[src/rtl/pipe_pkg.sv]
// Shared types for the skid-buffered pipeline stage: handshake FSM states
// and the occupancy encoding reported to performance monitoring.
package pipe_pkg;

    typedef enum logic [1:0] {
        ST_EMPTY = 2'd0,
        ST_ONE   = 2'd1,
        ST_FULL  = 2'd2
    } stage_state_e;

    localparam logic [1:0] OCC_EMPTY = 2'd0;
    localparam logic [1:0] OCC_ONE   = 2'd1;
    localparam logic [1:0] OCC_FULL  = 2'd2;

    function automatic logic [1:0] occ_of(stage_state_e s);
        case (s)
            ST_ONE:  return OCC_ONE;
            ST_FULL: return OCC_FULL;
            default: return OCC_EMPTY;
        endcase
    endfunction

endpackage

[src/rtl/sat_counter.sv]
// Saturating up-counter; sticks at all-ones and is cleared only by reset.
module sat_counter #(
    parameter int W = 16
) (
    input  logic         clk,
    input  logic         rst_n,
    input  logic         inc,
    output logic [W-1:0] count
);

    always_ff @(posedge clk or negedge rst_n) begin
        if (!rst_n)
            count <= '0;
        else if (inc && (count != {W{1'b1}}))
            count <= count + 1'b1;
    end

endmodule

[src/rtl/pipe_stage_skid.sv]
// Valid/ready pipeline register with a 2-entry skid buffer, global freeze,
// branch-squash flush and a saturating backpressure counter.
module pipe_stage_skid
    import pipe_pkg::*;
#(
    parameter int DATA_W = 68,
    parameter int CTRL_W = 3,
    parameter int CNT_W  = 16
) (
    input  logic              clk,
    input  logic              rst_n,
    input  logic              freeze,
    input  logic              flush,
    input  logic              in_valid,
    output logic              in_ready,
    input  logic [CTRL_W-1:0] in_ctrl,
    input  logic [DATA_W-1:0] in_data,
    output logic              out_valid,
    input  logic              out_ready,
    output logic [CTRL_W-1:0] out_ctrl,
    output logic [DATA_W-1:0] out_data,
    output logic [1:0]        occupancy,
    output logic [CNT_W-1:0]  stall_cnt
);

    stage_state_e      state_q, state_d;
    logic [CTRL_W-1:0] main_ctrl_q, skid_ctrl_q;
    logic [DATA_W-1:0] main_data_q, skid_data_q;
    logic              in_fire, out_fire;
    logic              ld_main_in, ld_main_skid, ld_skid;

    // in_ready must not look at in_valid/out_ready so it can't form a comb loop
    assign in_ready  = (state_q != ST_FULL) & ~freeze & ~flush & rst_n;
    assign out_valid = (state_q != ST_EMPTY) & ~freeze;
    assign out_ctrl  = out_valid ? main_ctrl_q : '0;
    assign out_data  = main_data_q;
    assign occupancy = occ_of(state_q);
    assign in_fire   = in_valid & in_ready;
    assign out_fire  = out_valid & out_ready;

    always_comb begin
        state_d      = state_q;
        ld_main_in   = 1'b0;
        ld_main_skid = 1'b0;
        ld_skid      = 1'b0;
        if (flush) begin
            state_d = ST_EMPTY;
        end else if (!freeze) begin
            case (state_q)
                ST_EMPTY: if (in_fire) begin
                    state_d    = ST_ONE;
                    ld_main_in = 1'b1;
                end
                ST_ONE: begin
                    if (in_fire && out_fire) begin
                        ld_main_in = 1'b1;
                    end else if (in_fire) begin
                        state_d = ST_FULL;
                        ld_skid = 1'b1;
                    end else if (out_fire) begin
                        state_d = ST_EMPTY;
                    end
                end
                ST_FULL: if (out_fire) begin
                    state_d      = ST_ONE;
                    ld_main_skid = 1'b1;
                end
                default: state_d = ST_EMPTY;
            endcase
        end
    end

    always_ff @(posedge clk or negedge rst_n) begin
        if (!rst_n)
            state_q <= ST_EMPTY;
        else
            state_q <= state_d;
    end

    always_ff @(posedge clk or negedge rst_n) begin
        if (!rst_n) begin
            main_ctrl_q <= '0;
            main_data_q <= '0;
            skid_ctrl_q <= '0;
            skid_data_q <= '0;
        end else begin
            // flushed payload may linger; only the control bits must read as a bubble
            if (flush) begin
                main_ctrl_q <= '0;
            end else if (ld_main_in) begin
                main_ctrl_q <= in_ctrl;
                main_data_q <= in_data;
            end else if (ld_main_skid) begin
                main_ctrl_q <= skid_ctrl_q;
                main_data_q <= skid_data_q;
            end
            if (ld_skid) begin
                skid_ctrl_q <= in_ctrl;
                skid_data_q <= in_data;
            end
        end
    end

    sat_counter #(.W(CNT_W)) u_stall_cnt (
        .clk   (clk),
        .rst_n (rst_n),
        .inc   (out_valid & ~out_ready & ~flush),
        .count (stall_cnt)
    );

endmodule

[config.mk]
export PLATFORM = ihp-sg13g2
export DESIGN_NAME = pipe_stage_skid
export DESIGN_NICKNAME = d
export VERILOG_FILES = /design/src/rtl/pipe_pkg.sv /design/src/rtl/sat_counter.sv /design/src/rtl/pipe_stage_skid.sv
export SDC_FILE = /design/constraint.sdc
export NUM_CORES = 1
export LEC_CHECK = 0
export ABC_AREA = 1
export BUFFER_PORTS_ARGS = -buffer_cell sg13g2_buf_2
export CAP_MARGIN = 5
export CORE_ASPECT_RATIO = 1.75
export CORE_UTILIZATION = 30
export CTS_CLUSTER_DIAMETER = 80
export DETAILED_ROUTE_END_ITERATION = 12
export PLACE_DENSITY = 0.54
export SYNTH_ARGS = -nofsm -noshare
export SYNTH_HDL_FRONTEND = slang
export SYNTH_SLANG_ARGS = --single-unit
[constraint.sdc]
create_clock -name clk -period 3.3 [get_ports clk]
set_clock_uncertainty 0.1 [all_clocks]
set_input_delay 0.33 -clock clk [delete_from_list [all_inputs] [get_ports clk]]
set_output_delay 0.33 -clock clk [all_outputs]
set_load 0.005 [all_outputs]
[ihp-sg13g2_excerpts/config.mk]
# Some lines of ihp-sg13g2/config.mk
# A value set with ?= is a default, which the design's own settings replace.
export DONT_USE_CELLS += \
sg13g2_lgcp_1 \
sg13g2_sighold \
sg13g2_slgcp_1 \
sg13g2_dfrbp_2
export IO_PLACER_V ?= Metal2
export IO_PLACER_H ?= Metal3
export MIN_ROUTING_LAYER    ?= Metal2
export MAX_ROUTING_LAYER    ?= Metal5
[ihp-sg13g2_excerpts/tech.lef]
# Some lines of ihp-sg13g2/lef/sg13g2_tech.lef
LAYER Metal2
  TYPE ROUTING ;
  DIRECTION VERTICAL ;
  PITCH 0.48 ;
  WIDTH 0.20 ;
END Metal2
LAYER Metal3
  TYPE ROUTING ;
  DIRECTION HORIZONTAL ;
  PITCH 0.42 ;
  WIDTH 0.20 ;
END Metal3
LAYER Metal4
  TYPE ROUTING ;
  DIRECTION VERTICAL ;
  PITCH 0.48 ;
  WIDTH 0.20 ;
END Metal4
LAYER Metal5
  TYPE ROUTING ;
  DIRECTION HORIZONTAL ;
  PITCH 0.42 ;
  WIDTH 0.20 ;
END Metal5
# Some lines of ihp-sg13g2/lef/sg13g2_stdcell.lef
SITE CoreSite
  CLASS CORE ;
  SIZE 0.48 BY 3.78 ;
END CoreSite
[ihp-sg13g2_excerpts/setRC.tcl]
# Some lines of ihp-sg13g2/setRC.tcl
# kohm/um and pF/um, for estimates until the routed wires are extracted.
set_layer_rc -layer Metal2 -resistance 2.53519E-03 -capacitance 1.69121E-04
set_layer_rc -layer Metal3 -resistance 1.54329E-03 -capacitance 1.82832E-04
set_layer_rc -layer Metal4 -resistance 6.31424E-04 -capacitance 1.66454E-04
set_layer_rc -layer Metal5 -resistance 6.84051E-04 -capacitance 8.57431E-05
set_wire_rc -signal -resistance 2.07259E-03 -capacitance 1.73072E-04
set_wire_rc -clock -resistance 2.48603E-03 -capacitance 1.44812E-04
[ihp-sg13g2_excerpts/cells.lib]
/* Excerpt of the cell library that the flow read, with its values unchanged. It holds, for a
   selection of cell families, the type with the most total area after synthesis (run 1). It also
   covers part of the worst setup path after layout (run 1). Delay tables are given for some arcs of
   that path. Everything else is left out. */
/* ihp-sg13g2/lib/sg13g2_stdcell_typ_1p20V_25C.lib */
library (sg13g2_stdcell_typ_1p20V_25C) {
  delay_model : table_lookup;
  capacitive_load_unit (1,pf);
  leakage_power_unit : "1pW";
  time_unit : "1ns";
  voltage_unit : "1V";
  input_threshold_pct_fall : 50;
  input_threshold_pct_rise : 50;
  nom_temperature : 25;
  nom_voltage : 1.2;
  output_threshold_pct_fall : 50;
  output_threshold_pct_rise : 50;
  slew_lower_threshold_pct_fall : 20;
  slew_lower_threshold_pct_rise : 20;
  slew_upper_threshold_pct_fall : 80;
  slew_upper_threshold_pct_rise : 80;
  operating_conditions (sg13g2_stdcell_typ_1p20V_25C) {
    process : 1;
    temperature : 25;
    voltage : 1.2;
  }
  lu_table_template (TIMING_DELAY_7x7ds1) {
    variable_1 : input_net_transition;
    variable_2 : total_output_net_capacitance;
  }
  cell (sg13g2_buf_1) {
    area : 7.2576;
    pin (X) {
      direction : "output";
      function : "A";
      timing () {
        related_pin : "A";
        timing_sense : positive_unate;
        timing_type : combinational;
        cell_rise (TIMING_DELAY_7x7ds1) {
          index_1 ("0.0186, 0.0966, 0.174, 0.3294, 0.6408, 1.263, 2.5074");
          index_2 ("0.001, 0.0234, 0.039, 0.0648, 0.108, 0.18, 0.3");
          values ( \
            "0.0497009, 0.115315, 0.158891, 0.230819, 0.350969, 0.551218, 0.884669", \
            "0.0829743, 0.149228, 0.192875, 0.26469, 0.385024, 0.585176, 0.91895", \
            "0.103788, 0.170779, 0.214343, 0.286279, 0.406452, 0.606907, 0.940268", \
            "0.132908, 0.202704, 0.246186, 0.317797, 0.437829, 0.63809, 0.971759", \
            "0.172056, 0.249008, 0.292117, 0.363637, 0.483223, 0.683356, 1.01661", \
            "0.224761, 0.315172, 0.358203, 0.429152, 0.5489, 0.747993, 1.08054", \
            "0.295565, 0.406667, 0.45348, 0.525325, 0.64542, 0.845755, 1.1786" \
          );
        }
      }
    }
    pin (A) {
      direction : "input";
      capacitance : 0.00226339;
      rise_capacitance : 0.00229273;
      fall_capacitance : 0.00223405;
    }
  }
  cell (sg13g2_dfrbpq_1) {
    area : 48.9888;
    cell_leakage_power : 510.516;
    pin (Q) {
      direction : "output";
      function : "IQ";
    }
    pin (CLK) {
      direction : "input";
      capacitance : 0.00276968;
      rise_capacitance : 0.00296935;
      fall_capacitance : 0.00253673;
    }
    pin (D) {
      direction : "input";
      capacitance : 0.00141962;
      rise_capacitance : 0.00140953;
      fall_capacitance : 0.00142972;
    }
    pin (RESET_B) {
      direction : "input";
      capacitance : 0.00508666;
      rise_capacitance : 0.00509659;
      fall_capacitance : 0.00507838;
    }
    ff (IQ,IQN) {
      clear : "RESET_B'";
      clocked_on : "CLK";
      next_state : "D";
    }
  }
  cell (sg13g2_mux2_1) {
    area : 18.144;
    cell_leakage_power : 246.339;
    pin (X) {
      direction : "output";
      function : "(!S*A0)+(S*A1)";
    }
    pin (A0) {
      direction : "input";
      capacitance : 0.00278055;
      rise_capacitance : 0.00282301;
      fall_capacitance : 0.00273808;
    }
    pin (A1) {
      direction : "input";
      capacitance : 0.00288461;
      rise_capacitance : 0.0029269;
      fall_capacitance : 0.00284232;
    }
    pin (S) {
      direction : "input";
      capacitance : 0.00505031;
      rise_capacitance : 0.00509659;
      fall_capacitance : 0.00500403;
    }
  }
  cell (sg13g2_nand2_2) {
    area : 10.8864;
    pin (Y) {
      direction : "output";
      function : "!(A*B)";
      timing () {
        related_pin : "A";
        timing_sense : negative_unate;
        timing_type : combinational;
        cell_rise (TIMING_DELAY_7x7ds1) {
          index_1 ("0.0186, 0.0966, 0.174, 0.3294, 0.6408, 1.263, 2.5074");
          index_2 ("0.001, 0.0468, 0.078, 0.1296, 0.216, 0.36, 0.6");
          values ( \
            "0.0204448, 0.0866931, 0.130066, 0.201709, 0.321519, 0.521535, 0.854174", \
            "0.0389719, 0.129352, 0.17423, 0.246253, 0.366263, 0.566894, 0.898911", \
            "0.0479238, 0.162963, 0.213153, 0.287989, 0.408361, 0.608127, 0.94122", \
            "0.0586559, 0.215349, 0.278572, 0.365618, 0.493871, 0.696396, 1.0294", \
            "0.0700427, 0.290943, 0.376267, 0.490198, 0.644725, 0.866484, 1.20814", \
            "0.0791267, 0.387389, 0.510154, 0.665455, 0.870482, 1.14542, 1.53377", \
            "0.0791996, 0.503868, 0.678895, 0.90381, 1.19155, 1.56492, 2.05927" \
          );
        }
      }
    }
    pin (A) {
      direction : "input";
      capacitance : 0.00559162;
      rise_capacitance : 0.00568422;
      fall_capacitance : 0.00549903;
    }
    pin (B) {
      direction : "input";
      capacitance : 0.00571313;
      rise_capacitance : 0.00595231;
      fall_capacitance : 0.00547395;
    }
  }
  cell (sg13g2_nor3_2) {
    area : 16.3296;
    pin (Y) {
      direction : "output";
      function : "!(A+B+C)";
      timing () {
        related_pin : "C";
        timing_sense : negative_unate;
        timing_type : combinational;
        cell_rise (TIMING_DELAY_7x7ds1) {
          index_1 ("0.0186, 0.0966, 0.174, 0.3294, 0.6408, 1.263, 2.5074");
          index_2 ("0.001, 0.0468, 0.078, 0.1296, 0.216, 0.36, 0.6");
          values ( \
            "0.0462979, 0.253526, 0.390759, 0.617562, 0.997037, 1.62928, 2.68308", \
            "0.0695274, 0.282839, 0.420789, 0.648393, 1.02916, 1.66096, 2.71514", \
            "0.0837911, 0.313448, 0.451341, 0.678827, 1.05892, 1.69223, 2.74592", \
            "0.103388, 0.372808, 0.514885, 0.74282, 1.1224, 1.75539, 2.80949", \
            "0.131708, 0.469908, 0.631673, 0.872589, 1.25616, 1.88833, 2.94145", \
            "0.171893, 0.606864, 0.806901, 1.08925, 1.50625, 2.1514, 3.20189", \
            "0.229713, 0.794729, 1.05377, 1.40776, 1.91268, 2.63493, 3.73142" \
          );
        }
      }
    }
    pin (A) {
      direction : "input";
      capacitance : 0.00575969;
      rise_capacitance : 0.00569391;
      fall_capacitance : 0.00582547;
    }
    pin (B) {
      direction : "input";
      capacitance : 0.0057518;
      rise_capacitance : 0.00575015;
      fall_capacitance : 0.00575344;
    }
    pin (C) {
      direction : "input";
      capacitance : 0.00557185;
      rise_capacitance : 0.00574315;
      fall_capacitance : 0.00540054;
    }
  }
  cell (sg13g2_o21ai_1) {
    area : 9.072;
    cell_leakage_power : 126.64;
    pin (Y) {
      direction : "output";
      function : "!((A1+A2)*B1)";
    }
    pin (A1) {
      direction : "input";
      capacitance : 0.00337155;
      rise_capacitance : 0.00346418;
      fall_capacitance : 0.00327892;
    }
    pin (A2) {
      direction : "input";
      capacitance : 0.0033406;
      rise_capacitance : 0.00352754;
      fall_capacitance : 0.00315366;
    }
    pin (B1) {
      direction : "input";
      capacitance : 0.00320963;
      rise_capacitance : 0.00329962;
      fall_capacitance : 0.00311964;
    }
  }
}
* Cells and area after synthesis (run 1), for the excerpt's cell types *
instances and area
  cell              number  area of all instances (µm²)
  dfrbpq_1          160     7,838.2
  mux2_1            68      1,233.8
  o21ai_1           83      753.0
  nand2_2           22      239.5
  buf_1             31      225.0
  nor3_2            3       49.0
  other types (15)  249     2,045.9
  all cells         616     12,384.3

* Cell delays on the worst setup path of the routed design (run 1) *
With extracted wires. A load is pins plus wire; the timer also models wire resistance, so a delay can differ from the table's value at that load.

start of the path
  path type = register -> register
  launch clock arrival = 0.3769 ns

arcs
  cell      timing arc  transitions   wire delay to the input (ns)  input transition (ns)  fanout  load capacitance (pF)  arc delay (ns)  output arrival (ns)
  dfrbpq_1  CLK -> Q    rise -> rise  0.0000                        0.0237                 5       0.0252                 0.2288          0.6057
  nand2_2   B -> Y      rise -> fall  0.0002                        0.1080                 3       0.0224                 0.1132          0.7190
  nor3_2    C -> Y      fall -> rise  0.0004                        0.0864                 5       0.0235                 0.1708          0.8902
  nand4_1   A -> Y      rise -> fall  0.0003                        0.1807                 3       0.0225                 0.2971          1.1876
  nor3_2    C -> Y      fall -> rise  0.0004                        0.2851                 4       0.0245                 0.2299          1.4178
  nand3_1   A -> Y      rise -> fall  0.0006                        0.2137                 4       0.0201                 0.2414          1.6598
  nor3_2    C -> Y      fall -> rise  0.0002                        0.2129                 3       0.0128                 0.1501          1.8100
  nand3_1   A -> Y      rise -> fall  0.0001                        0.1357                 2       0.0091                 0.1345          1.9446
  nand2_2   A -> Y      fall -> rise  0.0001                        0.1108                 6       0.0462                 0.1338          2.0784
  buf_1     A -> X      rise -> rise  0.0009                        0.1237                 8       0.0536                 0.2403          2.3197
  nand2_1   A -> Y      rise -> fall  0.0012                        0.2229                 1       0.0034                 0.0868          2.4077
  nand2_1   A -> Y      fall -> rise  0.0000                        0.0644                 1       0.0037                 0.0444          2.4521

at the end point
  data arrival time = 2.4522 ns
  data required time = 3.4585 ns
  setup slack = 1.0064 ns

==> impl_metrics.tcl, run 1 <==
set metrics [dict create \
    status "finished with violations" \
    violations "max-fanout violations" \
    grt_pass1_wl_mm 41.1 \
    cts_made_buffers 49 \
    power_frac_seq 0.563 \
    r2r-start "u_stall_cnt.count[0]$_DFFE_PN0P_" \
    synth_xor_area_frac 0.00820 \
    syn_area_um2 12400 \
    period_share 0.695 \
    die_x_um 189 \
    hold_violations 0 \
    fmax_ghz 0.436 \
    synth.mux.area_fraction 0.0996 \
    overflow 0 \
    path_clk_slew_ns 0.03 \
    ff2ff_setup_slack_ns 1.01 \
    setup_tns_ns 0 \
    grt_antenna_before_repair 0 \
    grt_max_degree 17 \
    combPwrFrac 0.107 \
    die-area_um2 57300 \
    wl_per_cell_um 30.6 \
    areaGrowthSynthToFinish_pct 26.4 \
    worst_pin_slew_ns 0.557 \
    fin_nets 951 \
    start_util 0.306 \
    clock_power_share 0.330 \
    crit_path_frequent_cell "nor3_2" \
    wl_metal4_um 89 \
    crit_buf_inv 1 \
    route.metal3.wl_mm 12.3 \
    drt_iter0_drc 224 \
    num_vias 5188 \
    path_max_fanout 8 \
    wirelength_mm 26.6 \
    crit_path_end_kind "flop" \
    route.detailed.drc 0 \
    io_pins 168 \
    netSwitchingFraction 0.176 \
    startpoint_type "flop" \
    drv_fanout 1 \
    crit_slowest_cell "nand4_1" \
    crit_end "u_stall_cnt.count[2]$_DFFE_PN0P_" \
    grt_pass1_vias 5868 \
    cp.depth 11 \
    yosys.area_share.simple 0.0709 \
    dpl.hpwl_mm 20.4 \
    cts_buffer_depth 3 \
    synth_flop_cell "dfrbpq_1" \
    synth_comb_area_leader "compound AO/OA/AOI/OAI gates" \
    required_ns 3.46 \
    grt.total_usage 0.0641 \
    dr.pass1.iters 4 \
    reg2regPathDepth 11 \
    syn_nets 693 \
    netlist_instances 616 \
    rsz0062_at_grt "false" \
    crit_arrival_ns 2.45 \
    ys_seq_elements 160 \
    path_cells "nand2_2 -> nor3_2 -> nand4_1 -> nor3_2 -> nand3_1 -> nor3_2 -> nand3_1 -> nand2_2 -> buf_1 -> nand2_1 -> nand2_1" \
    path_class "flop to flop" \
    core_um2 40500 \
    cts_tree "done" \
    power_density_nw_per_um2 403 \
    ir_worst_vdd_uv 5730 \
    hold_buffers 0 \
    antennaDiodeCount 0 \
    clock-root-buffer "buf_8" \
    gp_congestion 0.519 \
    regArea_um2 7840 \
    r2r_end "u_stall_cnt.count[2]$_DFFE_PN0P_" \
    min_period_ns 2.29 \
    postCtsSetupBuffers 0 \
    avgSynthCellArea_um2 20.1 \
    yosys_warnings 1 \
    clock_latency_ns 0.38 \
    ys_types 21 \
    relSlewSlack 0.778 \
    switching_power_w 0.00111 \
    ant_nets 0 \
    wl_metal2_mm 14.2 \
    intPower_w 0.00520 \
    slowest_delay_ns 0.30 \
    fill_cells 2536 \
    cts.sinks 160 \
    setup_viol 0 \
    min_path_type "input port to flop" \
    h-tree-depth 5 \
    yosysSeqAreaShare 0.633 \
    crit_path_start "u_stall_cnt.count[0]$_DFFE_PN0P_" \
    synth_compound_area_frac 0.124 \
    max_cap_violations 0 \
    die_h_um 304 \
    cpLargestDelayFamily "simple AND/OR/NAND/NOR gates" \
    drive_gt1_frac 0.279 \
    viasPerCell 5.95 \
    taps 0 \
    cts_resized 0 \
    fp-row-count 70 \
    hold_slack_ns 0.0538 \
    leakagePower_nw 1650 \
    report.final.slew_viol_count 0 \
    multi_input_area_um2 3750 \
    port_buffers 167 \
]
[worst min-delay path by stage]
stage / startpoint / endpoint / slack [ns] / cells past startpoint
6_report: in_data[31] / skid_data_q[31]$_DFFE_PN0P_ / 0.05 / 2
5_1_grt: in_data[66] / skid_data_q[66]$_DFFE_PN0P_ / 0.004 / 2
4_1_cts: in_data[44] / skid_data_q[44]$_DFFE_PN0P_ / 0.006 / 2
3_5_place_dp: main_ctrl_q[1]$_DFFE_PN0P_ / main_ctrl_q[1]$_DFFE_PN0P_ / 0.18 / 2
3_3_place_gp: main_ctrl_q[1]$_DFFE_PN0P_ / main_ctrl_q[1]$_DFFE_PN0P_ / 0.18 / 2
2_1_floorplan: main_ctrl_q[0]$_DFFE_PN0P_ / main_ctrl_q[0]$_DFFE_PN0P_ / 0.16 / 2
[power groups by stage]
stage,combinational [W],clock [W],sequential [W]
2_1_floorplan,0.000319,0,0.00353
3_3_place_gp,0.000685,0,0.00357
3_5_place_dp,0.000686,0,0.00357
4_1_cts,0.000693,0.00212,0.00356
5_1_grt,0.000766,0.00221,0.00360
6_report,0.000674,0.00208,0.00355
[flip-flops by register name, summed over array words and instances, names as in the netlist]
register	flops
skid_ctrl_q	3
out_data	68
u_stall_cnt.count	16
state_q	2
skid_data_q	68
main_ctrl_q	3
[per-layer routing]
| layer | part of all wire | vias up | global-route usage |
|---|---|---|---|
| Metal2 | 0.53 | 2431 | 0.158 |
| Metal1 | - | 2737 | - |
| Metal3 | 0.46 | 20 | 0.104 |
| Metal5 | 0 | - | 0 |
| Metal4 | 0.0033 | 0 | 0 |
[metrics by stage]
| step | area (µm²) | power (W) | worst slack (ns) | cells | utilization |
|---|---|---|---|---|---|
| after floorplan | 12400 | 0.00385 | 1.58 | 616 | - |
| after global placement | 14200 | 0.00425 | 0.900 | 823 | 0.349 |
| after detailed placement | 14200 | 0.00426 | 0.861 | 823 | 0.349 |
| after CTS | 15700 | 0.00637 | 0.991 | 872 | 0.387 |
| after global routing | 15700 | 0.00657 | 0.717 | 872 | 0.387 |
| final | 15700 | 0.00630 | 1.01 | 872 | 0.387 |
[cell usage in the layout (no fill, tap or decap)]
cell / synthesis / final
xnor2_1: 4 / 4
buf_1: 31 / 74
buf_8: 1 / 33
o21ai_1: 83 / 83
mux2_1: 68 / 68
a21oi_1: 5 / 5
and2_1: 1 / 1
a22oi_1: 68 / 68
inv_1: 91 / 91
nand2_1: 29 / 29
nor2b_1: 7 / 7
xor2_1: 3 / 3
nand4_1: 1 / 1
dfrbpq_1: 160 / 160
nand2_2: 22 / 22
nor3_1: 2 / 2
buf_2: 1 / 169
buf_16: 0 / 16
nand3_1: 21 / 21
nor2_1: 12 / 12
nor3_2: 3 / 3
[area by class of cell]
type	instances	share of cell area
sequential	160	0.501
timing repair buffer	243	0.132
inverter	91	0.0316
clock buffer	49	0.0960
multi-input combinational	329	0.240
[cell usage after synthesis (all sizes together) (3+ instances only)]
| library cell | instances | area share |
|---|---|---|
| xor2 | 3 | 0.0035 |
| nor2b | 7 | 0.0051 |
| nor3 | 5 | 0.0054 |
| nand2 | 51 | 0.036 |
| xnor2 | 4 | 0.0047 |
| nand3 | 21 | 0.015 |
| o21ai | 83 | 0.061 |
| mux2 | 68 | 0.10 |
| nor2 | 12 | 0.0070 |
| a21oi | 5 | 0.0037 |
| a22oi | 68 | 0.060 |
| inv | 91 | 0.040 |
| buf | 36 | 0.024 |
| dfrbpq | 160 | 0.63 |
[worst reg2reg max path, delay by kind of cell (launching register included)]
family / cells / stage delay (ns)
AND/OR/NAND/NOR: 10 / 1.59
buffers and inverters: 1 / 0.24
flip-flops: 1 / 0.23
[cell families (layout without fill, tap and decap cells)]
logic type | after synthesis | count (layout)
AND/OR/NAND/NOR | 98 | 98
AO/OA/AOI/OAI | 156 | 156
XOR/XNOR | 7 | 7
multiplexers | 68 | 68
flip-flops | 160 | 160
buffers and inverters | 127 | 383
Note: power is estimated with default switching activity, not from simulation.
==> inputs of run 2 (changes only) <==
Settings changed: PLACE_DENSITY 0.54 to 0.56.
Clock period 3.3 ns to 2.1 ns, I/O delays scaled along.
==> impl_metrics.tcl, run 2 (synthesized netlist as in run 1, its figures left out) <==
set metrics [dict create \
    report.final.slew_viol_count 0 \
    h-tree-depth 5 \
    ir_worst_vdd_uv 6370 \
    switching_power_w 0.00178 \
    intPower_w 0.00825 \
    die_h_um 304 \
    drive_gt1_frac 0.286 \
    dp_cells 840 \
    required_ns 2.25 \
    cts_tree "done" \
    crit_arrival_ns 2.04 \
    taps 0 \
    final_common_cell "buf_2" \
    worst_pin_slew_ns 0.262 \
    dpl.hpwl_mm 21.4 \
    path_clk_slew_ns 0.03 \
    netSwitchingFraction 0.178 \
    grt_pass1_vias 5923 \
    clock_power_share 0.326 \
    core_um2 40500 \
    num_vias 5423 \
    path_max_fanout 8 \
    min_path_type "input port to flop" \
    reg2regPathDepth 13 \
    rsz0062_at_grt "false" \
    die_x_um 189 \
    grt_max_degree 17 \
    dr.pass1.iters 6 \
    min_period_ns 1.89 \
    fin_nets 1041 \
    cts.sinks 160 \
    ant_nets 0 \
    die-area_um2 57300 \
    clock-root-buffer "buf_8" \
    wirelength_mm 28.1 \
    startpoint_type "input port" \
    grt_pass1_wl_mm 42.4 \
    viasPerCell 5.64 \
    setup_viol 0 \
    grt.total_usage 0.0660 \
    gp_congestion 0.504 \
    crit_path_end_kind "flop" \
    max_cap_violations 0 \
    start_util 0.306 \
    status "finished with violations" \
    route.detailed.drc 0 \
    violations "max-fanout violations" \
    clock_latency_ns 0.37 \
    cts_made_buffers 49 \
    port_buffers 167 \
    power_density_nw_per_um2 584 \
    grt_antenna_before_repair 0 \
    antennaDiodeCount 0 \
    hold_depth 6 \
    fill_cells 2388 \
    setup_tns_ns 0 \
    instances_no_fill 962 \
    layout_common_cells "buf_2 (188), dfrbpq_1 (160), inv_1 (91), o21ai_1 (83), dlygate4sd3_1 (73)" \
    combPwrFrac 0.117 \
    io_pins 168 \
    areaGrowthSynthToFinish_pct 38.8 \
    drv_fanout 1 \
    regArea_um2 7840 \
    period_share 0.899 \
    wl_per_cell_um 29.2 \
    power_frac_seq 0.557 \
    cts_buffer_depth 3 \
    path_class "input port to flop" \
    postCtsSetupBuffers 0 \
    leakagePower_nw 1600 \
    fmax_ghz 0.530 \
    fin_util 0.424 \
    hold_violations 0 \
    multi_input_area_um2 3750 \
    relSlewSlack 0.896 \
    overflow 0 \
    fp-row-count 70 \
    drt_iter0_drc 226 \
]
run 2: cell count changes in the layout (fill, tap and decap cells not counted):
cell,before,now
dlygate4sd3_1,0,73
buf_2,169,188
buf_1,74,59
buf_8,33,43
buf_4,0,3
run 2: path summary, 6_finish.rpt:
kind                                       startpoint                           to  slack, ns
setup / recovery                                flush     out_data[19]$_DFFE_PN0P_       0.21
hold / removal                                 freeze       state_q[0]$_DFFE_PN0P_       0.14
setup reg to reg               state_q[1]$_DFFE_PN0P_     out_data[19]$_DFFE_PN0P_       0.22
hold reg to reg            main_ctrl_q[1]$_DFFE_PN0P_   main_ctrl_q[1]$_DFFE_PN0P_       0.19
max in group asynchronous                       rst_n  skid_data_q[37]$_DFFE_PN0P_       0.48
min in group asynchronous                       rst_n     out_data[11]$_DFFE_PN0P_       0.37
run 2: repair_timing:
item	4_1_cts	5_1_grt
setup endpoints to repair	0	4
gates resized for setup	0	1
endpoints found under the hold margin	146	0
hold buffers	73	0
run 2: per-layer routing:
metal | vias to the layer above | wire length (µm) | track usage
Metal1 | 2920 | - | -
Metal2 | 2467 | 15900 | 0.172
Metal3 | 36 | 12000 | 0.0998
Metal4 | 0 | 113 | 0
Metal5 | - | 0 | 0
run 2: final cells by class:
cell class	instances	area share
clock buffer	49	0.0875
multi-input combinational	329	0.218
sequential	160	0.456
timing repair buffer	333	0.210
inverter	91	0.0288
run 2: per-stage QoR:
step / hold slack (ns) / power (W) / setup WS [ns] / cell area [µm²]
floorplan: 0.165 / 0.00605 / 0.383 / 12400
global placement: 0.180 / 0.00671 / 0.249 / 14500
detailed placement: 0.184 / 0.00673 / 0.0817 / 14500
CTS: 0.112 / 0.0101 / 0.0724 / 17200
global route: 0.149 / 0.0104 / 0.0247 / 17200
finish: 0.142 / 0.0100 / 0.213 / 17200
run 2: power groups by stage:
stage	logic (W)	registers [W]	clock network, W
2_1_floorplan	0.000501	0.00555	0
3_3_place_gp	0.00109	0.00562	0
3_5_place_dp	0.00111	0.00562	0
4_1_cts	0.00120	0.00560	0.00332
5_1_grt	0.00131	0.00567	0.00346
6_report	0.00117	0.00559	0.00327
run 2: critical path: stages:
cell           delay, ns
dlygate4sd3_1       0.38
buf_2               0.10
inv_1               0.07
nand2_1             0.06
buf_1               0.07
nor3_1              0.13
and2_1              0.15
nand3_1             0.10
nand2_1             0.07
nor2_1              0.07
inv_1               0.12
buf_8               0.12
buf_8               0.08
buf_2               0.15
buf_1               0.10
o21ai_1             0.05
==> inputs of run 3 (changes only) <==
Settings changed: CORE_UTILIZATION 30 to 49, PLACE_DENSITY 0.56 to 0.82.
==> impl_metrics.tcl, run 3 (synthesized netlist as in run 1, its figures left out) <==
set metrics [dict create \
    required_ns 2.22 \
    setup_tns_ns 0 \
    grt_pass1_vias 6144 \
    max_cap_violations 0 \
    die_h_um 245 \
    drive_gt1_frac 0.269 \
    path_max_fanout 8 \
    crit_slowest_cell "dlygate4sd3_1" \
    cpLargestDelayFamily "buffers and inverters" \
    fin_nets 1033 \
    final_common_cell "buf_2" \
    grt.total_usage 0.105 \
    regArea_um2 7840 \
    slowest_delay_ns 0.37 \
    cts.sinks 160 \
    overflow 0 \
    crit_arrival_ns 2.14 \
    r2r-start "state_q[1]$_DFFE_PN0P_" \
    period_share 0.962 \
    worst_pin_slew_ns 0.395 \
    violations "max-fanout violations" \
    setup_viol 0 \
    grt_max_degree 17 \
    gp_congestion 0.577 \
    taps 0 \
    io_pins 168 \
    relSlewSlack 0.843 \
    num_vias 5958 \
    multi_input_area_um2 3750 \
    die-area_um2 38100 \
    hold_depth 4 \
    wirelength_mm 29.4 \
    worstHoldStart "out_ready" \
    hold_violations 0 \
    status "finished with violations" \
    dr.pass1.iters 4 \
    leakagePower_nw 658 \
    rsz0062_at_grt "false" \
    path_clk_slew_ns 0.03 \
    grt_pass1_wl_mm 45.4 \
    h-tree-depth 5 \
    cts_tree "done" \
    fmax_ghz 0.495 \
    core_um2 24800 \
    ir_worst_vdd_uv 8950 \
    route.detailed.drc 0 \
    path_class "input port to flop" \
    viasPerCell 6.25 \
    cts_buffer_depth 3 \
    drt_iter0_drc 498 \
    wl_per_cell_um 30.8 \
    grt_antenna_before_repair 0 \
    start_util 0.499 \
    fp-row-count 55 \
    drv_fanout 1 \
    crit_buf_inv 6 \
    crit_path_end_kind "flop" \
    min_period_ns 2.02 \
    dpl.hpwl_mm 19.6 \
    hold_end "u_stall_cnt.count[2]$_DFFE_PN0P_" \
    clock-root-buffer "buf_8" \
    layout_common_cells "buf_2 (181), dfrbpq_1 (160), inv_1 (91), o21ai_1 (83), dlygate4sd3_1 (73)" \
    cts_made_buffers 49 \
    power_density_nw_per_um2 598 \
    path_cells "dlygate4sd3_1 -> buf_2 -> inv_1 -> nand2_1 -> nor3_1 -> and2_1 -> nand3_1 -> nand2_1 -> buf_1 -> buf_2 -> buf_1 -> a22oi_1 -> o21ai_1" \
    areaGrowthSynthToFinish_pct 36.9 \
    r2r_end "main_ctrl_q[0]$_DFFE_PN0P_" \
    port_buffers 167 \
    report.final.slew_viol_count 0 \
    ant_nets 0 \
    die_x_um 155 \
    totalPowerFinal_w 0.0102 \
    antennaDiodeCount 0 \
    min_path_type "input port to flop" \
    clock_latency_ns 0.37 \
    ff2ff_setup_slack_ns 0.13 \
    fill_cells 1037 \
    startpoint_type "input port" \
    reg2regPathDepth 12 \
]
==> run 3: cell count changes in the layout (fill, tap and decap cells not counted) <==
cell   change
buf_4      -2
buf_2      -7
buf_8      -9
buf_1     +10
==> run 3: worst max path at each step <==
| stage | start | to | slack (ns) | cells past startpoint |
|---|---|---|---|---|
| 3_3_place_gp | u_stall_cnt.count[0]$_DFFE_PN0P_ | u_stall_cnt.count[5]$_DFFE_PN0P_ | 0.27 | 11 |
| 2_1_floorplan | u_stall_cnt.count[0]$_DFFE_PN0P_ | u_stall_cnt.count[4]$_DFFE_PN0P_ | 0.38 | 12 |
| 6_report | flush | out_data[58]$_DFFE_PN0P_ | 0.08 | 13 |
| 4_1_cts | u_stall_cnt.count[0]$_DFFE_PN0P_ | u_stall_cnt.count[5]$_DFFE_PN0P_ | 0.16 | 11 |
| 3_5_place_dp | u_stall_cnt.count[0]$_DFFE_PN0P_ | u_stall_cnt.count[5]$_DFFE_PN0P_ | 0.19 | 11 |
| 5_1_grt | flush | out_data[58]$_DFFE_PN0P_ | 0.006 | 13 |
==> run 3: area by class of cell <==
cell class / instances / area share
clock buffer: 49 / 0.0887
inverter: 91 / 0.0292
multi-input combinational: 329 / 0.221
sequential: 160 / 0.462
timing repair buffer: 325 / 0.199
==> run 3: stage by stage <==
| step | setup WS [ns] | instances | hold slack, ns | instance area [µm²] | util |
|---|---|---|---|---|---|
| detailed placement | 0.193 | 830 | 0.188 | 14200 | 0.573 |
| global route | 0.00598 | 954 | 0.0725 | 17000 | 0.683 |
| floorplan | 0.383 | 616 | 0.165 | 12400 | - |
| finish | 0.0796 | 954 | 0.0664 | 17000 | 0.683 |
| CTS | 0.157 | 952 | 0.0468 | 16900 | 0.682 |
| global placement | 0.267 | 830 | 0.181 | 14200 | 0.573 |
==> run 3: worst min-delay path, stage by stage <==
cell     delay [ns]
buf_2          0.06
nor3_1         0.10
nand3_1        0.07
nand2_1        0.05
==> run 3: metal layers <==
metal | track usage | part of all wire | vias up | wire length [µm]
Metal5 | 0 | 0.00027 | - | 8
Metal4 | 0.00452 | 0.050 | 2 | 1470
Metal3 | 0.152 | 0.41 | 233 | 12200
Metal2 | 0.275 | 0.54 | 2819 | 15800
Metal1 | - | - | 2904 | -
==> run 3: report_power, final <==
group,internal (W),switching (W),total [W]
clock network,0.00226,0.00103,0.00329
logic,0.000698,0.000547,0.00124
registers,0.00529,0.000334,0.00562
total,0.00824,0.00191,0.0102
==> run 3: repair_timing <==
item | CTS | global route
resized for setup | 0 | 1
hold buffers | 73 | 0
endpoints found under the setup margin | 0 | 11
setup buffers | 0 | 2
hold endpoints to repair | 146 | 0
